===== config.mk =====
export PLATFORM = ihp-sg13g2
export DESIGN_NAME = pe_inject_port
export DESIGN_NICKNAME = d
export VERILOG_FILES = /design/src/rtl/noc_pkg.sv /design/src/rtl/inj_fifo.sv /design/src/rtl/pe_inject_port.sv
export SDC_FILE = /design/constraint.sdc
export NUM_CORES = 1
export LEC_CHECK = 0
export ABC_AREA = 1
export BUFFER_PORTS_ARGS = -buffer_cell sg13g2_buf_2
export CORE_MARGIN = 22
export CORE_UTILIZATION = 52
export DETAILED_ROUTE_END_ITERATION = 6
export GPL_ROUTABILITY_DRIVEN = 0
export PLACE_DENSITY = 0.78
export SLEW_MARGIN = 10
export SYNTH_ARGS = -nofsm -noshare
export SYNTH_HDL_FRONTEND = slang
export SYNTH_SLANG_ARGS = --single-unit

===== constraint.sdc =====
create_clock -name clk -period 1.58 [get_ports clk]
set_clock_uncertainty 0.1 [all_clocks]
set_input_delay 0.474 -clock clk [delete_from_list [all_inputs] [get_ports clk]]
set_output_delay 0.474 -clock clk [all_outputs]
set_load 0.005 [all_outputs]

===== src/rtl/noc_pkg.sv =====
// Shared flit layout and injection-port FSM encoding for the local router port.
package noc_pkg;

    localparam int unsigned FLIT_W    = 20;
    localparam int unsigned PAYLOAD_W = 16;
    localparam int unsigned DST_CL_HI = 19;
    localparam int unsigned DST_CL_LO = 18;
    localparam int unsigned DST_LO_HI = 17;
    localparam int unsigned DST_LO_LO = 16;

    typedef enum logic [1:0] {
        StIdle  = 2'd0,
        StSend  = 2'd1,
        StStall = 2'd2
    } inj_state_e;

    function automatic logic [FLIT_W-1:0] pack_flit(
        input logic [1:0]           dst_cluster,
        input logic [1:0]           dst_local,
        input logic [PAYLOAD_W-1:0] payload
    );
        logic [FLIT_W-1:0] flit;
        flit = '0;
        flit[DST_CL_HI:DST_CL_LO] = dst_cluster;
        flit[DST_LO_HI:DST_LO_LO] = dst_local;
        flit[PAYLOAD_W-1:0]       = payload;
        return flit;
    endfunction

endpackage


===== src/rtl/inj_fifo.sv =====
// Synchronous request FIFO; pointers carry an extra wrap bit to tell full from empty.
module inj_fifo #(
    parameter int unsigned DEPTH = 4,
    parameter int unsigned WIDTH = 20,
    localparam int unsigned AW   = $clog2(DEPTH)
) (
    input  logic             clk,
    input  logic             rst,
    input  logic             push,
    input  logic             pop,
    input  logic [WIDTH-1:0] wdata,
    output logic [WIDTH-1:0] rdata,
    output logic             full,
    output logic             empty,
    output logic [AW:0]      level
);

    localparam logic [AW:0] PtrOne = (AW + 1)'(1);

    logic [WIDTH-1:0] mem [DEPTH];
    logic [AW:0]      wr_ptr_q, wr_ptr_d;
    logic [AW:0]      rd_ptr_q, rd_ptr_d;
    logic             do_push;
    logic             do_pop;

    assign empty = (wr_ptr_q == rd_ptr_q);
    assign full  = (wr_ptr_q[AW] != rd_ptr_q[AW]) &&
                   (wr_ptr_q[AW-1:0] == rd_ptr_q[AW-1:0]);
    assign level = wr_ptr_q - rd_ptr_q;
    assign rdata = mem[rd_ptr_q[AW-1:0]];

    // A full FIFO still takes a write when the head leaves in the same cycle.
    assign do_pop  = pop && !empty;
    assign do_push = push && (!full || do_pop);

    always_comb begin
        wr_ptr_d = wr_ptr_q;
        rd_ptr_d = rd_ptr_q;
        if (do_push) begin
            wr_ptr_d = wr_ptr_q + PtrOne;
        end
        if (do_pop) begin
            rd_ptr_d = rd_ptr_q + PtrOne;
        end
    end

    always_ff @(posedge clk) begin
        if (!rst) begin
            wr_ptr_q <= '0;
            rd_ptr_q <= '0;
        end else begin
            wr_ptr_q <= wr_ptr_d;
            rd_ptr_q <= rd_ptr_d;
        end
    end

    always_ff @(posedge clk) begin
        if (do_push) begin
            mem[wr_ptr_q[AW-1:0]] <= wdata;
        end
    end

endmodule


===== src/rtl/pe_inject_port.sv =====
// PE-to-router injection port: buffers requests, packs flits and sends them under
// credit-based flow control toward router input port 5.
module pe_inject_port
    import noc_pkg::*;
#(
    parameter int unsigned FIFO_DEPTH  = 4,
    parameter int unsigned RTR_CREDITS = 4
) (
    input  logic              clk,
    input  logic              rst,
    input  logic [1:0]        my_cluster,
    input  logic [1:0]        my_local,
    input  logic              req_valid,
    output logic              req_ready,
    input  logic [1:0]        req_dst_cluster,
    input  logic [1:0]        req_dst_local,
    input  logic [15:0]       req_data,
    input  logic              ci,
    output logic [FLIT_W-1:0] dataout,
    output logic              out_valid,
    output logic              busy,
    output logic              self_drop,
    output logic              credit_err,
    output logic [15:0]       sent_count
);

    localparam int unsigned AW = $clog2(FIFO_DEPTH);
    localparam int unsigned LW = AW + 1;
    localparam int unsigned CW = $clog2(RTR_CREDITS + 1);

    localparam logic [CW-1:0] CreditMax = CW'(RTR_CREDITS);
    localparam logic [CW-1:0] CreditOne = CW'(1);
    localparam logic [LW-1:0] LevelOne  = LW'(1);

    logic [FLIT_W-1:0] fifo_rdata;
    logic              fifo_full;
    logic              fifo_empty;
    logic [LW-1:0]     fifo_level;
    logic [LW-1:0]     level_nxt;

    logic              is_self;
    logic              accept;
    logic              push;
    logic              send;

    logic [CW-1:0]     credits_q, credits_d;
    logic              credit_err_q, credit_err_d;
    inj_state_e        state_q, state_d;
    logic [FLIT_W-1:0] dataout_q;
    logic              out_valid_q;
    logic              self_drop_q;
    logic [15:0]       sent_count_q;

    assign is_self   = (req_dst_cluster == my_cluster) && (req_dst_local == my_local);
    assign req_ready = rst && !fifo_full;
    assign accept    = req_valid && req_ready;
    assign push      = accept && !is_self;
    assign send      = !fifo_empty && (credits_q != '0);

    inj_fifo #(
        .DEPTH (FIFO_DEPTH),
        .WIDTH (FLIT_W)
    ) u_fifo (
        .clk   (clk),
        .rst   (rst),
        .push  (push),
        .pop   (send),
        .wdata (pack_flit(req_dst_cluster, req_dst_local, req_data)),
        .rdata (fifo_rdata),
        .full  (fifo_full),
        .empty (fifo_empty),
        .level (fifo_level)
    );

    always_comb begin
        level_nxt = fifo_level;
        if (push) begin
            level_nxt = level_nxt + LevelOne;
        end
        if (send) begin
            level_nxt = level_nxt - LevelOne;
        end
    end

    // Send and return in the same cycle cancel; a return at full credit is a protocol error.
    always_comb begin
        credits_d    = credits_q;
        credit_err_d = credit_err_q;
        if (send && !ci) begin
            credits_d = credits_q - CreditOne;
        end else if (ci && !send) begin
            if (credits_q == CreditMax) begin
                credit_err_d = 1'b1;
            end else begin
                credits_d = credits_q + CreditOne;
            end
        end
    end

    // State follows the post-edge FIFO occupancy and credit count.
    always_comb begin
        state_d = state_q;
        unique case (state_q)
            StIdle: begin
                if (level_nxt != '0) begin
                    state_d = (credits_d != '0) ? StSend : StStall;
                end
            end
            StSend: begin
                if (level_nxt == '0) begin
                    state_d = StIdle;
                end else if (credits_d == '0) begin
                    state_d = StStall;
                end
            end
            StStall: begin
                if (level_nxt == '0) begin
                    state_d = StIdle;
                end else if (credits_d != '0) begin
                    state_d = StSend;
                end
            end
            default: state_d = StIdle;
        endcase
    end

    always_ff @(posedge clk) begin
        if (!rst) begin
            state_q      <= StIdle;
            credits_q    <= CreditMax;
            credit_err_q <= 1'b0;
            dataout_q    <= '0;
            out_valid_q  <= 1'b0;
            self_drop_q  <= 1'b0;
            sent_count_q <= '0;
        end else begin
            state_q      <= state_d;
            credits_q    <= credits_d;
            credit_err_q <= credit_err_d;
            out_valid_q  <= send;
            self_drop_q  <= accept && is_self;
            if (send) begin
                dataout_q    <= fifo_rdata;
                sent_count_q <= sent_count_q + 16'd1;
            end
        end
    end

    assign dataout    = dataout_q;
    assign out_valid  = out_valid_q;
    assign self_drop  = self_drop_q;
    assign credit_err = credit_err_q;
    assign sent_count = sent_count_q;
    assign busy       = !fifo_empty || (state_q != StIdle);

endmodule

==> results of run 1 <==
==> power by group <==
part | internal (mW) | switching [mW] | total (mW)
Combinational | 0.897 | 1.34 | 2.24
Clock | 3.00 | 1.23 | 4.23
Sequential | 5.41 | 0.264 | 5.68
Total | 9.31 | 2.84 | 12.1
==> timing repair <==
| action | 4_1_cts | 5_1_grt |
|---|---|---|
| resized for setup | 5 | 58 |
| pin swaps | 8 | 23 |
| endpoints found under the setup margin | 6 | 55 |
| cloned | 0 | 0 |
| setup buffers | 8 | 24 |
==> area by class of cell <==
| class | count | area (µm²) | share of cell area |
|---|---|---|---|
| Sequential cell | 130 | 6380 | 0.430 |
| Multi-Input combinational cell | 388 | 3610 | 0.243 |
| Timing Repair Buffer | 168 | 2030 | 0.137 |
| Clock buffer | 49 | 1500 | 0.101 |
| Tie cell | 130 | 943 | 0.0636 |
| Inverter | 63 | 348 | 0.0235 |
| Clock inverter | 2 | 10.9 | 0.000734 |
==> cells by family after synthesis <==
family | Yosys count
and+or+nand+nor | 180
AOI/OAI and AO/OA | 195
other | 1
DFF | 130
xor gates and xnor gates | 13
buffers and inverters | 101
==> critical path, delay by kind of cell (launching register included) <==
family	cells	cell delay, ps
buffers and inverters	5	460
flip-flops	1	190
XOR/XNOR	1	140
AND/OR/NAND/NOR	6	500
AO/OA/AOI/OAI	1	120
==> state kept, by name, summed over array words and instances (netlist names) <==
name,cells
dataout,20
credit_err,1
sent_count,16
self_drop,1
state_q,2
u_fifo.rd_ptr_q,3
credits_q,3
u_fifo.mem,80
u_fifo.wr_ptr_q,3
out_valid,1
==> cells in the mapped netlist (2+ instances only) <==
| cell type | number | area share |
|---|---|---|
| nand2_1 | 93 | 0.064 |
| inv_1 | 63 | 0.032 |
| nor3_2 | 2 | 0.0031 |
| buf_8 | 2 | 0.0045 |
| buf_2 | 16 | 0.014 |
| o21ai_1 | 126 | 0.11 |
| nand2b_1 | 2 | 0.0017 |
| and2_1 | 2 | 0.0017 |
| nand2_2 | 8 | 0.0082 |
| a22oi_1 | 2 | 0.0020 |
| buf_1 | 19 | 0.013 |
| xnor2_1 | 12 | 0.016 |
| nor2_1 | 34 | 0.023 |
| nor3_1 | 21 | 0.018 |
| nor2b_1 | 7 | 0.0060 |
| a221oi_1 | 20 | 0.027 |
| nand3_1 | 4 | 0.0034 |
| a21oi_1 | 47 | 0.040 |
| nand4_1 | 3 | 0.0031 |
| dfrbpq_1 | 130 | 0.60 |
==> per-stage QoR <==
stage,setup TNS (ps),instance area [µm²]
floorplan,0,11500
global placement,-253,12700
detailed placement,-1710,12700
CTS,-70.7,14300
global route,-4630,14800
finish,-452,14800
==> layer usage <==
layer   GRT usage  share of wire  vias up
Metal1          -              -     2682
Metal2      0.227           0.56     2482
Metal3      0.125           0.40      174
Metal4          0          0.041        0
Metal5          0              0        -
==> worst paths after layout <==
| kind | to | slack (ps) | cells after the start |
|---|---|---|---|
| setup / recovery | u_fifo.mem[2][5] | -70 | 13 |
| hold / removal | u_fifo.mem[2][2] | 190 | 2 |
| setup reg to reg | u_fifo.mem[2][5] | -70 | 13 |
| hold reg to reg | u_fifo.mem[2][2] | 190 | 2 |
==> impl_metrics.json, run 1 <==
{
  "drt_first_iter_violations": 457,
  "worstPathArrival_ps": 1760,
  "cpPeakStageDelay_ps": 190,
  "synth_compound_area_frac": 0.178,
  "ir_drop_uv": 27700,
  "max_freq_ghz": 0.605,
  "start_kind": "register",
  "clk_pin_slew_ps": 20,
  "port_buffers": 68,
  "syn_avg_cell_area_um2": 17.1,
  "drtPass1Iterations": 5,
  "dieWidth_um": 187,
  "detailed_place_hpwl_um": 15300,
  "reg2reg_from": "u_fifo.rd_ptr_q[1]",
  "cts_buffer_depth": 3,
  "crit_top_cell": "nand2_2",
  "ys_seq_elements": 130,
  "endpoint_kind": "register",
  "nWellTaps": 0,
  "setup_slack_ps": -73.3,
  "wl_metal2_um": 13000,
  "cp_max_fo": 8,
  "tritoncts": "done",
  "fillers": 770,
  "slew-limit-headroom": 0.861,
  "synth.distinct_cells": 27,
  "yosysSeqAreaShare": 0.602,
  "ios": 69,
  "layout_commonest_cell": "tiehi",
  "place_inst": 849,
  "setup.worst_path.start": "u_fifo.rd_ptr_q[1]",
  "drv_fanout": 1,
  "final_cells": 930,
  "syn_area_um2": 10600,
  "grt_pass1_wl_um": 33800,
  "synth.area.mux_share": 0,
  "synthCells": 620,
  "ys.flop_type": "dfrbpq_1",
  "grt-ovfl-total": 0,
  "avgViaCountPerCell": 5.74,
  "p_total_mw": 12.1,
  "min-delay-start": "u_fifo.mem[2][2]",
  "fin_crit_sh": 1.05,
  "whs_ps": 185,
  "nNetsFinal": 958,
  "path_cells": "xnor2_1 -> buf_1 -> nand2_2 -> nor2_2 -> buf_2 -> nor3_2 -> nand2_2 -> nor2_2 -> buf_1 -> nand2_2 -> buf_8 -> buf_16 -> o21ai_1",
  "synth-xor-area-share": 0.0178,
  "pre_cts_ws_ps": -76.6,
  "maxCapViolCount": 0,
  "grt_max_degree": 17,
  "htreeDepth": 5,
  "num_antenna_cells": 0,
  "synthSimpleGateAreaFrac": 0.137,
  "insertion_delay_ps": 360,
  "final-setup-viol-count": 17,
  "grt_pass1_vias": 5209,
  "status": "finished, violations left",
  "synth_warnings": 1,
  "rsz0062_at_grt": "true",
  "start_util": 0.531,
  "cpMaxStageDelayCell": "dfrbpq_2",
  "drt-total-wl_um": 23200,
  "num_rows": 37,
  "final_cell_mix": "tiehi, o21ai_1, dfrbpq_1, nand2_1, buf_2",
  "wire_per_inst_um": 24.9,
  "required_ps": 1690,
  "violations": "max-fanout violations, negative setup slack",
  "grt_use_total": 0.0849,
  "metal4_length_um": 948,
  "ant_nets": 0,
  "tightest_slew_ps": 349,
  "drive_above_1_share": 0.219,
  "core_area_um2": 19900,
  "cts-root-buf": "buf_8",
  "postCtsHoldBufs": 0,
  "leakage_nw": 454,
  "die_area_um2": 34800,
  "power.density_nw_per_um2": 819,
  "clock_sinks": 130,
  "fin_crit_ps": 1650,
  "finalHoldViolCount": 0,
  "dr_wl_metal3_um": 9190,
  "min_path_type": "register to register",
  "die_h_um": 187,
  "cts_buffers": 49,
  "utilization": 0.744,
  "drc_errors": 0,
  "syn_to_final_growth_pct": 40.1,
  "maxSlewViolCount": 0,
  "synth_comb_area_leader": "compound AO/OA/AOI/OAI gates",
  "grt_antenna_before_repair": 0,
  "worstSetupPathType": "register to register",
  "vias": 5338
}
No activity file was read; power rests on OpenSTA's default activity.
==> inputs of run 2 (changes only) <==
Settings changed: SKIP_LAST_GASP set to 1.
==> run 2 against run 1 <==
Compared with the run above: sequential share of layout area grew 0.17 points; highest routed layer unchanged; cell count is the same; clock-buffer cell count is the same; routed wire length shrank 1.9%; global-route usage is the same; combinational power is essentially flat; register-to-register slack is essentially flat; the run still ends with max-fanout violations, negative setup slack unresolved; maximum frequency shrank 1.3%.
==> impl_metrics.json, run 2 (synthesized netlist as in run 1, its figures left out) <==
{
  "cts-root-buf": "buf_8",
  "cp_max_fo": 3,
  "cpPeakStageDelay_ps": 190,
  "grt_pass1_wl_um": 33800,
  "drc_errors": 0,
  "violations": "max-fanout violations, negative setup slack",
  "clock_sinks": 130,
  "drive_above_1_share": 0.211,
  "slew-limit-headroom": 0.858,
  "cts_buffers": 49,
  "drt-total-wl_um": 22700,
  "port_buffers": 68,
  "grt_pass1_vias": 5209,
  "rsz0062_at_grt": "true",
  "detailed_place_hpwl_um": 15300,
  "die_area_um2": 34800,
  "nNetsFinal": 958,
  "pwr-share-clk": 0.349,
  "place_inst": 849,
  "highest_layer": "Metal4",
  "utilization": 0.741,
  "finalHoldViolCount": 0,
  "drt_first_iter_violations": 396,
  "grt_use_total": 0.0849,
  "maxSlewViolCount": 0,
  "endpoint_kind": "output pin",
  "num_rows": 37,
  "largest_reg_flops": 80,
  "leakage_nw": 459,
  "drtPass1Iterations": 4,
  "drv_fanout": 1,
  "p_sw_frac": 0.231,
  "power.share.sequential": 0.469,
  "layout_commonest_cell": "tiehi",
  "ant_nets": 0,
  "clk_pin_slew_ps": 20,
  "cts_buffer_depth": 3,
  "grt_antenna_before_repair": 0,
  "tritoncts": "done",
  "grt_max_degree": 17,
  "ios": 69,
  "pre_cts_ws_ps": -76.6,
  "final_cell_area_um2": 14800,
  "vias": 5277,
  "power.density_nw_per_um2": 819,
  "htreeDepth": 5,
  "syn_to_final_growth_pct": 39.5,
  "start_kind": "register",
  "avgViaCountPerCell": 5.67,
  "wl_metal2_um": 12700,
  "nWellTaps": 0,
  "die_h_um": 187,
  "start_util": 0.531,
  "num_antenna_cells": 0,
  "fillers": 768,
  "grt-ovfl-total": 0,
  "final-setup-viol-count": 32,
  "min_path_type": "register to register",
  "insertion_delay_ps": 360,
  "metal4_length_um": 956,
  "status": "finished, violations left",
  "cpMaxStageDelayCell": "dfrbpq_2",
  "internal_power_mw": 9.30,
  "p_switching_mw": 2.79,
  "placed_area_um2": 12700,
  "postCtsHoldBufs": 0,
  "dr_wl_metal3_um": 9120,
  "final_cell_mix": "tiehi, o21ai_1, dfrbpq_1, nand2_1, buf_2",
  "core_area_um2": 19900,
  "fin_crit_ps": 1680,
  "worstSetupPathType": "register to output pin",
  "worstPathArrival_ps": 1100,
  "maxCapViolCount": 0,
  "path_cells": "xnor2_1 -> nand3_1 -> or3_1 -> buf_2",
  "combPwrFrac": 0.183,
  "final_cells": 930,
  "wire_per_inst_um": 24.5,
  "tightest_slew_ps": 356,
  "required_ps": 1010,
  "fin_crit_sh": 1.06,
  "max_freq_ghz": 0.597,
  "dieWidth_um": 187,
  "setup_slack_ps": -95.9,
  "ir_drop_uv": 19100
}
-- run 2: worst max-delay path: cells and delay by family (launching register included) --
| family | cells | cell delay [ps] |
|---|---|---|
| buf+inv | 1 | 80 |
| flops | 1 | 190 |
| xor+xnor | 1 | 150 |
| simple gates | 2 | 310 |
-- run 2: metrics by stage --
step	total power, mW	setup TNS (ps)	hold slack, ps
5_1_grt	12.6	-4730	203
2_1_floorplan	6.88	0	168
3_5_place_dp	7.62	-1710	180
4_1_cts	11.9	-70.7	187
3_3_place_gp	7.52	-253	175
6_report	12.1	-884	187
-- run 2: repair_timing --
| item | CTS | global route |
|---|---|---|
| endpoints found under the setup margin | 6 | 55 |
| pin swaps | 8 | 23 |
| resized for setup | 5 | 48 |
| setup buffers | 8 | 24 |
-- run 2: cell type report --
| class | count | area, µm² | area share |
|---|---|---|---|
| tie cells | 130 | 943 | 0.0639 |
| inverters | 63 | 347 | 0.0235 |
| multi-input cells | 388 | 3590 | 0.243 |
| clock inverters | 2 | 10.9 | 0.000737 |
| repair buffers | 168 | 1990 | 0.135 |
| clock buffers | 49 | 1500 | 0.102 |
| flip-flops and latches | 130 | 6380 | 0.432 |
-- run 2: routing by layer --
layer / GRT usage / vias to the layer above
Metal1: - / 2677
Metal5: 0 / -
Metal2: 0.227 / 2438
Metal3: 0.125 / 162
Metal4: 0 / 0
-- run 2: worst paths after layout --
kind                 startpoint  slack (ps)  cells past startpoint           endpoint
max          u_fifo.rd_ptr_q[1]        -100                      4               busy
min            u_fifo.mem[2][2]         190                      2   u_fifo.mem[2][2]
max reg2reg  u_fifo.rd_ptr_q[1]         -70                     13  u_fifo.mem[2][10]
min reg2reg    u_fifo.mem[2][2]         190                      2   u_fifo.mem[2][2]
-- run 2: power groups by stage --
stage	clock network, mW	registers, mW	logic (mW)
finish	4.22	5.67	2.21
global route	4.40	5.71	2.47
CTS	4.23	5.65	2.02
detailed placement	0	5.67	1.94
global placement	0	5.65	1.87
floorplan	0	5.61	1.26
==> inputs of run 3 (changes only) <==
Settings changed: CORE_ASPECT_RATIO set to 0.5.
==> run 3 against run 2 <==
Compared with the run above: the flow still finishes with violations (max-fanout violations, negative setup slack); routed wire length shrank 10%; maximum frequency is essentially flat; non-clock buffer count fell by 1; via count shrank 5.2%; sequential power hardly changed; critical path depth unchanged; first-iteration DRC count shrank 27%; critical path type unchanged; critical endpoint unchanged; largest power group unchanged.
==> impl_metrics.json, run 3 (synthesized netlist as in run 1, its figures left out) <==
{
  "status": "finished, violations left",
  "grt_use_total": 0.0750,
  "detailed_place_hpwl_um": 14800,
  "cts-root-buf": "buf_8",
  "vias": 5001,
  "drt_first_iter_violations": 291,
  "cp_max_fo": 2,
  "dr_wl_metal3_um": 8030,
  "port_buffers": 68,
  "core_area_um2": 19800,
  "start_kind": "register",
  "layout_commonest_cell": "tiehi",
  "start_util": 0.534,
  "maxSlewViolCount": 0,
  "p_total_mw": 11.9,
  "grt_pass1_wl_um": 31800,
  "maxCapViolCount": 0,
  "final_cell_mix": "tiehi, o21ai_1, dfrbpq_1, nand2_1, buf_2",
  "fillers": 828,
  "endpoint_kind": "output pin",
  "num_rows": 26,
  "ir_drop_uv": 11700,
  "slew-limit-headroom": 0.898,
  "insertion_delay_ps": 370,
  "ant_nets": 0,
  "whs_ps": 183,
  "syn_to_final_growth_pct": 37.5,
  "drive_above_1_share": 0.203,
  "dieWidth_um": 246,
  "postCtsHoldBufs": 0,
  "power.density_nw_per_um2": 821,
  "die_h_um": 145,
  "drc_errors": 0,
  "ios": 69,
  "highest_layer": "Metal4",
  "nNetsFinal": 957,
  "max_freq_ghz": 0.597,
  "tritoncts": "done",
  "grt_pass1_vias": 4926,
  "grt_max_degree": 17,
  "fin_crit_ps": 1670,
  "pre_cts_ws_ps": -149,
  "leakage_nw": 448,
  "setup_slack_ps": -94.6,
  "drtPass1Iterations": 4,
  "largest_reg_flops": 80,
  "num_antenna_cells": 0,
  "fin_crit_sh": 1.06,
  "drv_fanout": 1,
  "avgViaCountPerCell": 5.38,
  "cts_buffers": 49,
  "violations": "max-fanout violations, negative setup slack",
  "required_ps": 1010,
  "clock_sinks": 130,
  "die_area_um2": 35600,
  "tightest_slew_ps": 256,
  "htreeDepth": 5,
  "nWellTaps": 0,
  "clk_pin_slew_ps": 20,
  "worstPathArrival_ps": 1100,
  "utilization": 0.735,
  "grt_antenna_before_repair": 0,
  "wl_metal2_um": 12000,
  "cts_buffer_depth": 3,
  "final-setup-viol-count": 2,
  "rsz0062_at_grt": "true",
  "grt-ovfl-total": 0,
  "finalHoldViolCount": 0,
  "min_path_type": "register to register",
  "wire_per_inst_um": 22.0,
  "metal4_length_um": 349,
  "drt-total-wl_um": 20400,
  "worstSetupPathType": "register to output pin"
}
run 3: cell types whose count changed in the layout (fill, tap and decap cells not counted), moves of 5 or more:
cell,change
buf_2,+10
buf_1,-7
buf_8,-7
buf_4,+6
nand2_1,+5
nand2_2,-5
run 3: path summary, 6_finish.rpt:
kind / start / slack [ps] / cells past startpoint / end
max: u_fifo.rd_ptr_q[1] / -90 / 4 / busy
min: u_fifo.wr_ptr_q[2] / 180 / 1 / u_fifo.wr_ptr_q[2]
max reg2reg: u_fifo.rd_ptr_q[1] / 10 / 12 / sent_count[15]
min reg2reg: u_fifo.wr_ptr_q[2] / 180 / 1 / u_fifo.wr_ptr_q[2]
run 3: power breakdown:
group,internal [mW],switching (mW),total [mW]
combinational,0.863,1.25,2.11
clock,3.00,1.19,4.19
sequential,5.41,0.241,5.65
total,9.27,2.68,11.9
run 3: per-layer routing:
layer,global-route usage,vias to the layer above
Metal2,0.196,2249
Metal4,0.00318,0
Metal3,0.111,75
Metal1,-,2677
Metal5,0,-
run 3: stage by stage:
step | cells | setup TNS, ps | area, µm²
final | 929 | -164 | 14600
after global routing | 929 | -1400 | 14600
after CTS | 918 | -128 | 14300
after detailed placement | 863 | -5010 | 12800
after global placement | 863 | -2060 | 12800
after floorplan | 749 | 0 | 11500
run 3: cell type report:
cell class,instances,area (µm²),share of cell area
sequential,130,6380,0.438
multi-input combinational,388,3570,0.245
timing repair buffer,167,1820,0.125
clock buffer,49,1500,0.103
tie,130,943,0.0648
inverter,63,343,0.0236
clock inverter,2,10.9,0.000748
run 3: repair_timing:
item                                    in CTS  in global routing
cloned                                       0                  0
gates resized for setup                      5                 23
setup buffers                                4                 12
endpoints found under the setup margin       2                 20
pin swaps                                    2                 14
hold endpoints to repair                     0                  0
run 3: critical path, stage by stage, from the launching register on:
cell      delay [ps]
dfrbpq_1         190
xnor2_1          130
nand3_1          150
or3_1            180
buf_2             90
